**config.mk**
```make
export PLATFORM = ihp-sg13g2
export DESIGN_NAME = fetch_stage
export DESIGN_NICKNAME = d
export VERILOG_FILES = /design/src/rtl/fetch_stage.sv
export SDC_FILE = /design/constraint.sdc
export NUM_CORES = 1
export LEC_CHECK = 0
export ABC_AREA = 1
export BUFFER_PORTS_ARGS = -buffer_cell sg13g2_buf_2
export CORE_ASPECT_RATIO = 1.75
export CORE_MARGIN = 30
export CORE_UTILIZATION = 51
export DETAILED_ROUTE_END_ITERATION = 7
export PLACE_DENSITY = 0.82
export REMOVE_ABC_BUFFERS = 1
export SLEW_MARGIN = 20
export SYNTH_ARGS = -nofsm -noshare
export SYNTH_HDL_FRONTEND = slang
export SYNTH_SLANG_ARGS = --single-unit
```
**constraint.sdc**
```tcl
create_clock -name clk -period 1.6 [get_ports clk]
set_input_delay 0.4 -clock clk [delete_from_list [all_inputs] [get_ports clk]]
set_output_delay 0.4 -clock clk [all_outputs]
set_load 0.02 [all_outputs]
```
**src/rtl/fetch_stage.sv**
```systemverilog
// Instruction-fetch stage with the IF/ID pipeline register (pipe1).
// Define LMSM_SEQ_EN to build the LM/SM micro-op sequencer.
module fetch_stage #(
    parameter logic [15:0] RESET_PC = 16'h0000,
    parameter logic [15:0] NOP_IR   = 16'hF000
) (
    input  logic        clk,
    input  logic        reset,
    output logic [15:0] imemAddr,
    input  logic [15:0] imemData,
    input  logic        stall,
    input  logic        redirect,
    input  logic [15:0] redirectPC,
    output logic [15:0] pipe1PC,
    output logic [15:0] pipe1IR,
    output logic        pipe1Valid,
    output logic        seqBusy
);

    logic [15:0] pc;

    assign imemAddr = pc;

`ifdef LMSM_SEQ_EN
    typedef enum logic {IDLE, EXPAND} state_t;

    state_t      state;
    logic [7:0]  mask;
    logic [6:0]  hi;
    logic [7:0]  src_mask;
    logic [7:0]  low_bit;
    logic [7:0]  rest_mask;
    logic [6:0]  src_hi;
    logic        is_lmsm;
    logic        emit_uop;

    // The first micro-op comes straight from the fetched word; later ones from the stored mask.
    always_comb begin
        is_lmsm   = (imemData[15:13] == 3'b011);
        src_mask  = (state == EXPAND) ? mask : imemData[7:0];
        src_hi    = (state == EXPAND) ? hi : imemData[15:9];
        low_bit   = src_mask & (~src_mask + 8'd1);
        rest_mask = src_mask & ~low_bit;
        emit_uop  = (state == EXPAND) || (is_lmsm && (imemData[7:0] != '0));
    end

    assign seqBusy = (state == EXPAND);
`else
    assign seqBusy = 1'b0;
`endif

    always_ff @(posedge clk) begin
        if (reset) begin
            pc         <= RESET_PC;
            pipe1PC    <= '0;
            pipe1IR    <= NOP_IR;
            pipe1Valid <= 1'b0;
`ifdef LMSM_SEQ_EN
            state      <= IDLE;
            mask       <= '0;
            hi         <= '0;
`endif
        end else if (redirect) begin
            pc         <= redirectPC;
            pipe1PC    <= '0;
            pipe1IR    <= NOP_IR;
            pipe1Valid <= 1'b0;
`ifdef LMSM_SEQ_EN
            state      <= IDLE;
            mask       <= '0;
`endif
        end else if (!stall) begin
`ifdef LMSM_SEQ_EN
            if (emit_uop) begin
                pipe1PC    <= pc;
                pipe1IR    <= {src_hi, (rest_mask == '0), low_bit};
                pipe1Valid <= 1'b1;
                mask       <= rest_mask;
                hi         <= src_hi;
                if (rest_mask == '0) begin
                    pc    <= pc + 16'd1;
                    state <= IDLE;
                end else begin
                    state <= EXPAND;
                end
            end else if (is_lmsm) begin
                pc         <= pc + 16'd1;
                pipe1PC    <= '0;
                pipe1IR    <= NOP_IR;
                pipe1Valid <= 1'b0;
            end else begin
                pc         <= pc + 16'd1;
                pipe1PC    <= pc;
                pipe1IR    <= imemData;
                pipe1Valid <= 1'b1;
            end
`else
            pc         <= pc + 16'd1;
            pipe1PC    <= pc;
            pipe1IR    <= imemData;
            pipe1Valid <= 1'b1;
`endif
        end
    end

endmodule

```
# ---- After elaboration in Yosys (flattened, before gate mapping)
# Index checks and enable logic that the tools add are counted.
dict set report word_totals {
  output_inout_bits 50
  ff_bits 49
  elab_cells 9
  input_bits 36
}
dict set report op_classes {
  n_mux 2
  n_reduce_logical 1
  n_eq_ne 1
  add_sub_neg 1
}
# operator n
set op_table {}
lappend op_table {{16-bit 2-to-1 mux} 2}
lappend op_table {{16-bit by 1-bit adder with 16-bit output, second input constant} 1}
lappend op_table {{2-bit by 1-bit inequality test with 1-bit output, second input constant} 1}
lappend op_table {{2-bit OR reduction} 1}

# ---- Longest topological paths before layout
# Gate-level depths: netlist of the first run.
dict set report logic_depth {
  word_depth 3
  mapped_depth 10
  depth_no_buf 10
}

# ---- Least setup slack after synthesis of the first run
# Ideal clock, no wire load.
dict set report synth_path {
  path_kind {reg2reg}
  from {register pc[0] (netlist: imemAddr[0])}
  to {register pc[15] (netlist: imemAddr[15])}
  period_less_slack_ps 1479
  path_stages_with_launch 11
  path_buffers 0
  arrival_time_ps 1354
  path_slack_ps 121
  setup_time_ps 125
  path_cell_list {dfrbpq_1 -> nand2_2 -> nor3_2 -> nand4_1 -> nor3_2 -> nand4_1 -> nor3_2 -> nand2_2 -> nand2_1 -> nand3_1 -> a21oi_1}
}
dict set report synth_via {
  elab_chain_len 3
}
# element line
set synth_lines {}
lappend synth_lines {{start, declared} 20} ;# logic [15:0] pc;
lappend synth_lines {{start signal, assigned} 64} ;# pc <= redirectPC;
lappend synth_lines {{start signal, assigned} 98} ;# pc <= pc + 16'd1;
lappend synth_lines {{16-bit by 1-bit adder with 16-bit output} 98}
lappend synth_lines {{16-bit 2-to-1 mux} 72} ;# end else if (!stall) begin
lappend synth_lines {{16-bit 2-to-1 mux} 63} ;# end else if (redirect) begin
# No other way between the ends. The select of a mux whose other input is x is not followed.
# A chain may end at the register's enable or synchronous reset.

# ---- Final worst setup path of the first run
dict set report layout_path {
  from {register pc[1] (netlist: imemAddr[1])}
  to {register pc[15] (netlist: imemAddr[15])}
}
# The elaborated chain is that of the path after synthesis.

==> results of run 1 <==
-- power breakdown --
| group | internal [uW] | switching, uW | total (uW) |
|---|---|---|---|
| registers | 1710 | 24.1 | 1730 |
| logic | 88.6 | 147 | 236 |
| clock network | 221 | 282 | 503 |
| total | 2010 | 454 | 2470 |
-- timing repair --
item                                    in CTS  in global routing
endpoints found under the setup margin       0                  4
gates resized for setup                      0                  7
setup buffers                                0                 15
-- kinds of logic (layout without fill, tap and decap cells) --
logic type	Yosys count	count (layout)
XOR/XNOR	2	2
AND/OR/NAND/NOR	58	58
flip-flops	49	49
other	2	50
AO/OA/AOI/OAI	89	89
buffers and inverters	55	179
-- state kept, by name, summed over array words and instances, names as in the netlist --
name        cells
imemAddr       16
pipe1IR        16
pipe1PC        16
pipe1Valid      1
-- cell type report --
cell class,instances,area [sq um]
clock buffers,9,131
flip-flops and latches,49,2410
tie cells,50,363
repair buffers,125,1070
fillers,396,2330
inverters,38,210
multi-input cells,149,1390
clock inverters,7,38.1
-- Yosys cell counts --
library cell	number	area (sq um)
xnor2_1	1	14.5
nand3_1	17	154
tielo	1	7.26
buf_1	17	123
a21oi_1	43	390
nor2_2	1	10.9
nor2_1	8	58.1
nand2_2	2	21.8
nand2_1	21	152
xor2_1	1	14.5
nand2b_1	2	18.1
inv_1	38	207
a221oi_1	2	29.0
nand4_1	2	21.8
a22oi_1	14	152
tiehi	1	7.26
nor3_2	3	49.0
dfrbpq_1	49	2400
nand3b_1	2	25.4
o21ai_1	30	272
-- metrics by stage --
stage / worst slack [ps] / power (uW) / util
after floorplan: -104 / 1860 / -
after global placement: 139 / 1980 / 0.669
after detailed placement: 23.4 / 1980 / 0.669
after CTS: 4.02 / 2470 / 0.691
after global routing: -56.9 / 2550 / 0.706
final: 97.2 / 2470 / 0.706
-- worst max-delay path, stage by stage, from the launching register on --
cell and delay (ps):
dfrbpq_2 210, nand2_2 60, nor3_2 120, nand4_1 160, nor3_2 170, nand4_1 140, buf_2 110, nor3_2 140
buf_1 100, nand3_1 60, nand3_1 50, a21oi_1 60
-- per-layer routing --
metal / global-route usage / up-vias
Metal5: 0 / -
Metal4: 0.000409 / 0
Metal3: 0.0791 / 41
Metal2: 0.169 / 949
Metal1: - / 1191
-- final timing paths --
path	start	endpoint	depth (start not counted)
hold / removal	pipe1PC[13]$_SDFFE_PP0N_	pipe1PC[13]$_SDFFE_PP0N_	2
setup / recovery	imemAddr[1]$_SDFFE_PP0P_	imemAddr[15]$_SDFFE_PP0P_	11
setup reg to reg	imemAddr[1]$_SDFFE_PP0P_	imemAddr[15]$_SDFFE_PP0P_	11
hold reg to reg	pipe1PC[13]$_SDFFE_PP0N_	pipe1PC[13]$_SDFFE_PP0N_	2
==> qor.yml, run 1 <==
cells_and_area:
  nNetsFinal: 458
  final_cell_area_sq_um: 5600
  fin_cells: 427
  diodes: 0
  area_delta_synth_final_pct: 35.7
  final_common_cell: "buf_2"
  drive_gt1_frac: 0.255
  final_cell_mix: "buf_2 (87), tiehi (49), dfrbpq_1 (45), inv_1 (43), a21oi_1 (43)"
sta:
  worstMarginPinSlew_ps: 352
  grt_setup_unrepaired: "true"
  finalCritPeriodShare: 0.939
  drv_fanout: 0
  whs_ps: 295
  min_period_ps: 1500
  fin_tns_setup_ps: 0
  setup_viol: 0
  slew_viol_final: 0
  final_hold_viol_count: 0
  relSlewSlack: 0.860
  fin_skew_ps: 4.27
  fmaxAchievable_mhz: 665
cts:
  cts_tree: "built"
  clk_pin_slew_ps: 50
  cts-root-buf: "buf_4"
  clk_latency_ps: 230
  cts_buffer_depth: 2
  holdBufCountCts: 0
  cts_htree_levels: 3
  cts-buffers-inserted: 9
  cts.sink_count: 49
synth:
  synth_compound_area_frac: 0.204
  synth-simple-area-share: 0.124
  synth-xor-area-share: 0.00703
  avgSynthCellArea_sq_um: 16.2
  postSynthCellCount: 255
  netlist_area_sq_um: 4130
  ys_warn_count: 1
  ys_ff_latch: 49
  synth_comb_area_leader: "compound AO/OA/AOI/OAI gates"
  ys_seq_area_frac: 0.581
  synth_cell_types: 20
  synth_mux_area_frac: 0
outcome:
  outcome: "finished, final reports clean"
place:
  dp_hpwl_um: 8050
  gp_congestion: 0.510
  placed_area_sq_um: 5310
  dp_cells: 396
  port_buffers: 84
drt:
  top_layer: "Metal4"
  routedLengthmetal2_um: 5890
  drt_iter0_markers: 118
  metal4WireLength_um: 193
  drtAntennaViolNets: 0
  wl_metal3_um: 3840
  post_drt_wl_per_cell_um: 23.2
  routed-via-count: 2181
  via_per_inst: 5.11
  drcViolationCount: 0
  wl_um: 9920
  first_pass_iters: 4
pwr:
  peakVddDrop_mv: 2.49
  power.density_nw_per_um2: 441
  power.leakage_uw: 0.173
floorplanning:
  start_util: 0.521
  ios: 86
  taps: 0
  row_count: 31
  die-area_sq_um: 22900
  die_w_um: 128
  die_y_um: 179
  coreArea_sq_um: 7930
grt:
  grt_pass1_vias: 2134
  grt_overflow: 0
  grt_pass1_wl_um: 14600
  grt_max_degree: 9
  grt_antenna_before_repair: 0
  grt_usage: 0.0595
run:
  drv_cap: 0
setup_path:
  path_class: "flip-flop to flip-flop"
  start_kind: "flip-flop"
  r2r_slack_ps: 100
  required_ps: 1710
  crit_arrival_ps: 1620
  crit_path_end_kind: "flip-flop"
  cp_max_fo: 4
hold_path:
  hp-class: "flip-flop to flip-flop"
Note: power is estimated with default switching activity, not from simulation.
==> run 2, diff against run 1 <==
ABC_AREA = unset   (was 1)
CORE_UTILIZATION = 52   (was 51)
==> run 2 against run 1 <==
Sequential share of layout area fell by 1.3 points. Cell count down 2.1%. Utilization decreased by 2.2 points. Clock skew is 0.52 ps lower. Total power is 0.92% lower. Critical endpoint is now imemAddr[12]$_SDFFE_PP0P_. Combinational power shrank 2%. Design area is 2.8% higher. Clock-buffer cell count stayed put. Setup slack improved by 250 ps. First-iteration DRC count fell by 15%.
==> qor.yml, run 2 <==
outcome:
  outcome: "finished, final reports clean"
synth:
  yosys-top-cells-area: "dfrbpq_1 (54%), a21oi_1 (7.3%), nand2_1 (6.9%)"
  netlist.area_leader.share: 0.540
  synth_cell_types: 31
  yosys.area.top_type: "dfrbpq_1"
  synth_flop_cell: "dfrbpq_1"
  avgSynthCellArea_sq_um: 16.8
  ys_warn_count: 1
  synth_most_common_cell: "dfrbpq_1"
  ys_seq_area_frac: 0.540
  ys_ff_latch: 49
  netlist_area_sq_um: 4450
  postSynthCellCount: 265
  ys_top_cells_by_count: "dfrbpq_1 (49), nand2_1 (42), a21oi_1 (36)"
cts:
  clk_pin_slew_ps: 50
  holdBufCountCts: 0
  cts_htree_levels: 3
  cts_setup_buffers: 0
  cts_resized: 0
  cts-root-buf: "buf_4"
  cts-buffers-inserted: 9
  cts_buffer_depth: 2
  cts.sink_count: 49
  clk_latency_ps: 230
  cts_tree: "built"
hold_path:
  min_from: "pipe1PC[13]$_SDFFE_PP0N_"
  hp-class: "flip-flop to flip-flop"
  min_to: "pipe1PC[13]$_SDFFE_PP0N_"
  whs_path_depth: 2
grt:
  grt_usage: 0.0598
  grt_antenna_before_repair: 0
  grt_max_degree: 9
  grt_overflow: 0
  grt_pass1_wl_um: 15300
  grt_pass1_vias: 2172
place:
  dp_hpwl_um: 8420
  port_buffers: 84
  gp_congestion: 0.533
  placed_area_sq_um: 5590
run:
  drv_cap: 0
floorplanning:
  die-area_sq_um: 23700
  ios: 86
  die_y_um: 182
  coreArea_sq_um: 8420
  taps: 0
  row_count: 32
  start_util: 0.528
  die_w_um: 130
drt:
  wl_metal3_um: 3970
  drtAntennaViolNets: 0
  metal4WireLength_um: 187
  routedLengthmetal2_um: 6150
  first_pass_iters: 4
  via_per_inst: 5.18
  routed-via-count: 2166
  post_drt_wl_per_cell_um: 24.7
  drt_iter0_markers: 100
  drcViolationCount: 0
  wl_um: 10300
cells_and_area:
  diodes: 0
  nNetsFinal: 449
  final_cell_area_sq_um: 5760
  final_common_cell: "buf_2"
  area_delta_synth_final_pct: 29.5
  final_cell_mix: "buf_2 (87), dfrbpq_1 (49), tiehi (49), nand2_1 (42), a21oi_1 (36)"
  drive_gt1_frac: 0.270
setup_path:
  crit_path_end_kind: "flip-flop"
  crit_arrival_ps: 1360
  cp_slowest_stage_delay_ps: 260
  timing.rr.end: "imemAddr[12]$_SDFFE_PP0P_"
  slowest_stage: "dfrbpq_1"
  r2r_slack_ps: 350
  rr_worst_depth: 5
  cp_max_fo: 8
  path_buf_inv: 1
  required_ps: 1710
  path_delay_family: "simple AND/OR/NAND/NOR gates"
  crit_chain: "nand4_1 > nor3_2 > buf_2 > and4_1 > nor4_2"
  path_class: "flip-flop to flip-flop"
  start_kind: "flip-flop"
  cp-startpoint: "imemAddr[3]$_SDFFE_PP0P_"
  reg2reg_from: "imemAddr[3]$_SDFFE_PP0P_"
sta:
  drv_fanout: 0
  relSlewSlack: 0.907
  setup_viol: 0
  fmaxAchievable_mhz: 799
  whs_ps: 299
  slew_viol_final: 0
  finalCritPeriodShare: 0.782
  fin_tns_setup_ps: 0
  fin_skew_ps: 3.75
  min_period_ps: 1250
  worstMarginPinSlew_ps: 234
  grt_setup_unrepaired: "false"
  final_hold_viol_count: 0
pwr:
  peakVddDrop_mv: 5.23
  power.density_nw_per_um2: 425
  power.leakage_uw: 0.190
## run 2: cell types whose count changed after synthesis, moves of 5 or more
cell and change:
a21oi_1 -7, inv_1 -30, and4_1 +6, nor2_1 +5, nor4_2 +5, a21oi_2 +7, nor3_1 +5, o21ai_1 -23
nand3_1 -11, or2_1 +5, a22oi_1 -14, nand2_1 +21, nand2b_1 +30
## run 2: cell type report
cell class	instances	area, sq um
Inverter	8	43.5
Tie cell	50	363
Fill cell	444	2660
Sequential cell	49	2400
Multi-Input combinational cell	188	1830
Clock inverter	7	38.1
Clock buffer	9	131
Timing Repair Buffer	107	956
## run 2: stage by stage
| step | cells | total power [uW] | setup WS (ps) | util |
|---|---|---|---|---|
| 4_1_cts | 418 | 2460 | 363 | 0.684 |
| 3_3_place_gp | 402 | 1970 | 217 | 0.664 |
| 5_1_grt | 418 | 2540 | 281 | 0.684 |
| 6_report | 418 | 2450 | 348 | 0.684 |
| 3_5_place_dp | 402 | 1980 | 176 | 0.664 |
| 2_1_floorplan | 295 | 1850 | 163 | - |
## run 2: cells by family after synthesis
kind of cell              share of synthesized area
xor gates and xnor gates                     0.0163
DFF                                           0.540
and+or+nand+nor                               0.266
buffers and inverters                        0.0461
AOI/OAI and AO/OA                             0.120
muxes                                       0.00816
other                                       0.00326
## run 2: where the power goes
part           total (uW)  internal [uW]  switching (uW)
logic                 232            100             132
clock network         490            220             269
registers            1720           1690            30.2
total                2450           2010             431
## run 2: layer usage
| layer | vias to the layer above | track usage | part of all wire |
|---|---|---|---|
| Metal2 | 954 | 0.171 | 0.60 |
| Metal3 | 36 | 0.0795 | 0.39 |
| Metal4 | 0 | 0.000387 | 0.018 |
| Metal5 | - | 0 | 0 |
| Metal1 | 1176 | - | - |
## run 2: how the worst max path moves through the flow
stage                                end  cells after the start
2_1_floorplan  imemAddr[13]$_SDFFE_PP0P_                      4
5_1_grt        imemAddr[12]$_SDFFE_PP0P_                      5
3_3_place_gp   imemAddr[10]$_SDFFE_PP0P_                      6
4_1_cts        imemAddr[12]$_SDFFE_PP0P_                      5
6_report       imemAddr[12]$_SDFFE_PP0P_                      5
3_5_place_dp   imemAddr[10]$_SDFFE_PP0P_                      6
## run 2: worst register-to-register path, delay by kind of cell (launching register included)
kind	cells	stage delay, ps
flops	1	260
simple gates	4	670
buf+inv	1	190
==> run 3, diff against run 2 <==
clock period = 1.2 ns   (was 1.6 ns; I/O delays follow)
==> run 3 against run 2 <==
Cell count is 4.5% higher. First-iteration DRC count fell by 3.0%. Sequential power increased by 33%. Combinational power rose by 43%. Via count is 1.7% higher. Utilization rose by 1.7 points. Setup slack lost 250 ps. Critical endpoint is now imemAddr[14]$_SDFFE_PP0P_. Largest power group unchanged. Highest routed layer unchanged.
==> qor.yml, run 3 (synthesis results as in run 2) <==
cts:
  cts_resized: 0
  clk_pin_slew_ps: 50
  cts_htree_levels: 3
  cts-buffers-inserted: 9
  cts_tree: "built"
  cts-root-buf: "buf_4"
  cts_setup_buffers: 0
  holdBufCountCts: 0
  clk_latency_ps: 230
  cts_buffer_depth: 2
  cts.sink_count: 49
drt:
  wl_um: 10400
  routedLengthmetal2_um: 6320
  first_pass_iters: 4
  routed-via-count: 2202
  metal4WireLength_um: 119
  post_drt_wl_per_cell_um: 23.9
  drt_iter0_markers: 97
  via_per_inst: 5.04
  drtAntennaViolNets: 0
  drcViolationCount: 0
  wl_metal3_um: 3990
place:
  dp_hpwl_um: 8730
  dp_slack_ps: -15.6
  port_buffers: 84
  gp_congestion: 0.528
sta:
  setup_ws_ps: 95.9
  setup_viol: 0
  drv_fanout: 0
  finalCritPeriodShare: 0.920
  fmaxAchievable_mhz: 906
  final_hold_viol_count: 0
  relSlewSlack: 0.916
  min_period_ps: 1100
  worstMarginPinSlew_ps: 209
  grt_setup_unrepaired: "false"
  fin_tns_setup_ps: 0
  fin_skew_ps: 4.93
  whs_ps: 209
  slew_viol_final: 0
cells_and_area:
  area_delta_synth_final_pct: 32.7
  drive_gt1_frac: 0.261
  final_common_cell: "buf_2"
  final_cell_mix: "buf_2 (89), dfrbpq_1 (49), tiehi (49), nand2_1 (42), a21oi_1 (36)"
  diodes: 0
  nNetsFinal: 468
setup_path:
  path_class: "flip-flop to flip-flop"
  start_kind: "flip-flop"
  cp_max_fo: 8
  crit_arrival_ps: 1210
  crit_path_end_kind: "flip-flop"
  required_ps: 1310
grt:
  grt_overflow: 0
  grt_max_degree: 9
  grt_antenna_before_repair: 0
  grt_usage: 0.0599
  grt_pass1_wl_um: 15600
  grt_pass1_vias: 2265
pwr:
  peakVddDrop_mv: 5.67
  power.leakage_uw: 0.180
  finalPower_uw: 3280
  power.density_nw_per_um2: 556
floorplanning:
  die_y_um: 182
  die-area_sq_um: 23700
  coreArea_sq_um: 8420
  start_util: 0.528
  row_count: 32
  ios: 86
  die_w_um: 130
  taps: 0
run:
  drv_cap: 0
hold_path:
  hp-class: "input pin to flip-flop"
outcome:
  outcome: "finished, final reports clean"
==> run 3: cell count changes in the layout (fill, tap and decap cells not counted), sizes merged <==
cell,change
buf,+19
==> run 3: metal layers <==
| layer | track usage | vias up | share of wire |
|---|---|---|---|
| Metal1 | - | 1218 | - |
| Metal2 | 0.170 | 956 | 0.61 |
| Metal3 | 0.0810 | 28 | 0.38 |
| Metal4 | 0 | 0 | 0.011 |
| Metal5 | 0 | - | 0 |
==> run 3: layout make-up <==
class | count | area (sq um)
Fill cell | 446 | 2520
Sequential cell | 49 | 2400
Multi-Input combinational cell | 188 | 1830
Timing Repair Buffer | 126 | 1100
Tie cell | 50 | 363
Clock buffer | 9 | 131
Inverter | 8 | 43.5
Clock inverter | 7 | 38.1
==> run 3: worst paths after layout <==
path                                          startpoint                        end  slack [ps]  cells past startpoint
worst max-delay path            imemAddr[6]$_SDFFE_PP0P_  imemAddr[14]$_SDFFE_PP0P_         100                      5
worst min-delay path                               reset   imemAddr[0]$_SDFFE_PP0P_         210                      2
worst max register to register  imemAddr[6]$_SDFFE_PP0P_  imemAddr[14]$_SDFFE_PP0P_         100                      5
worst min register to register   pipe1IR[1]$_SDFFE_PP0N_    pipe1IR[1]$_SDFFE_PP0N_         300                      2
==> run 3: worst max-delay path, stage by stage, from the launching register on <==
cell      delay, ps
dfrbpq_1        240
nand4_1         200
nor3_2          150
buf_2           170
and4_1          190
nor4_2           40
==> run 3: report_power, final <==
group	internal [uW]	switching [uW]	total (uW)
registers	2260	30.9	2290
clock network	294	368	663
logic	143	189	332
total	2700	588	3280
==> run 3: through the flow <==
step,std cells,cell area [sq um],utilization
6_report,437,5900,0.701
5_1_grt,437,5900,0.701
4_1_cts,437,5900,0.701
3_5_place_dp,421,5730,0.681
3_3_place_gp,421,5730,0.681
2_1_floorplan,295,4630,-
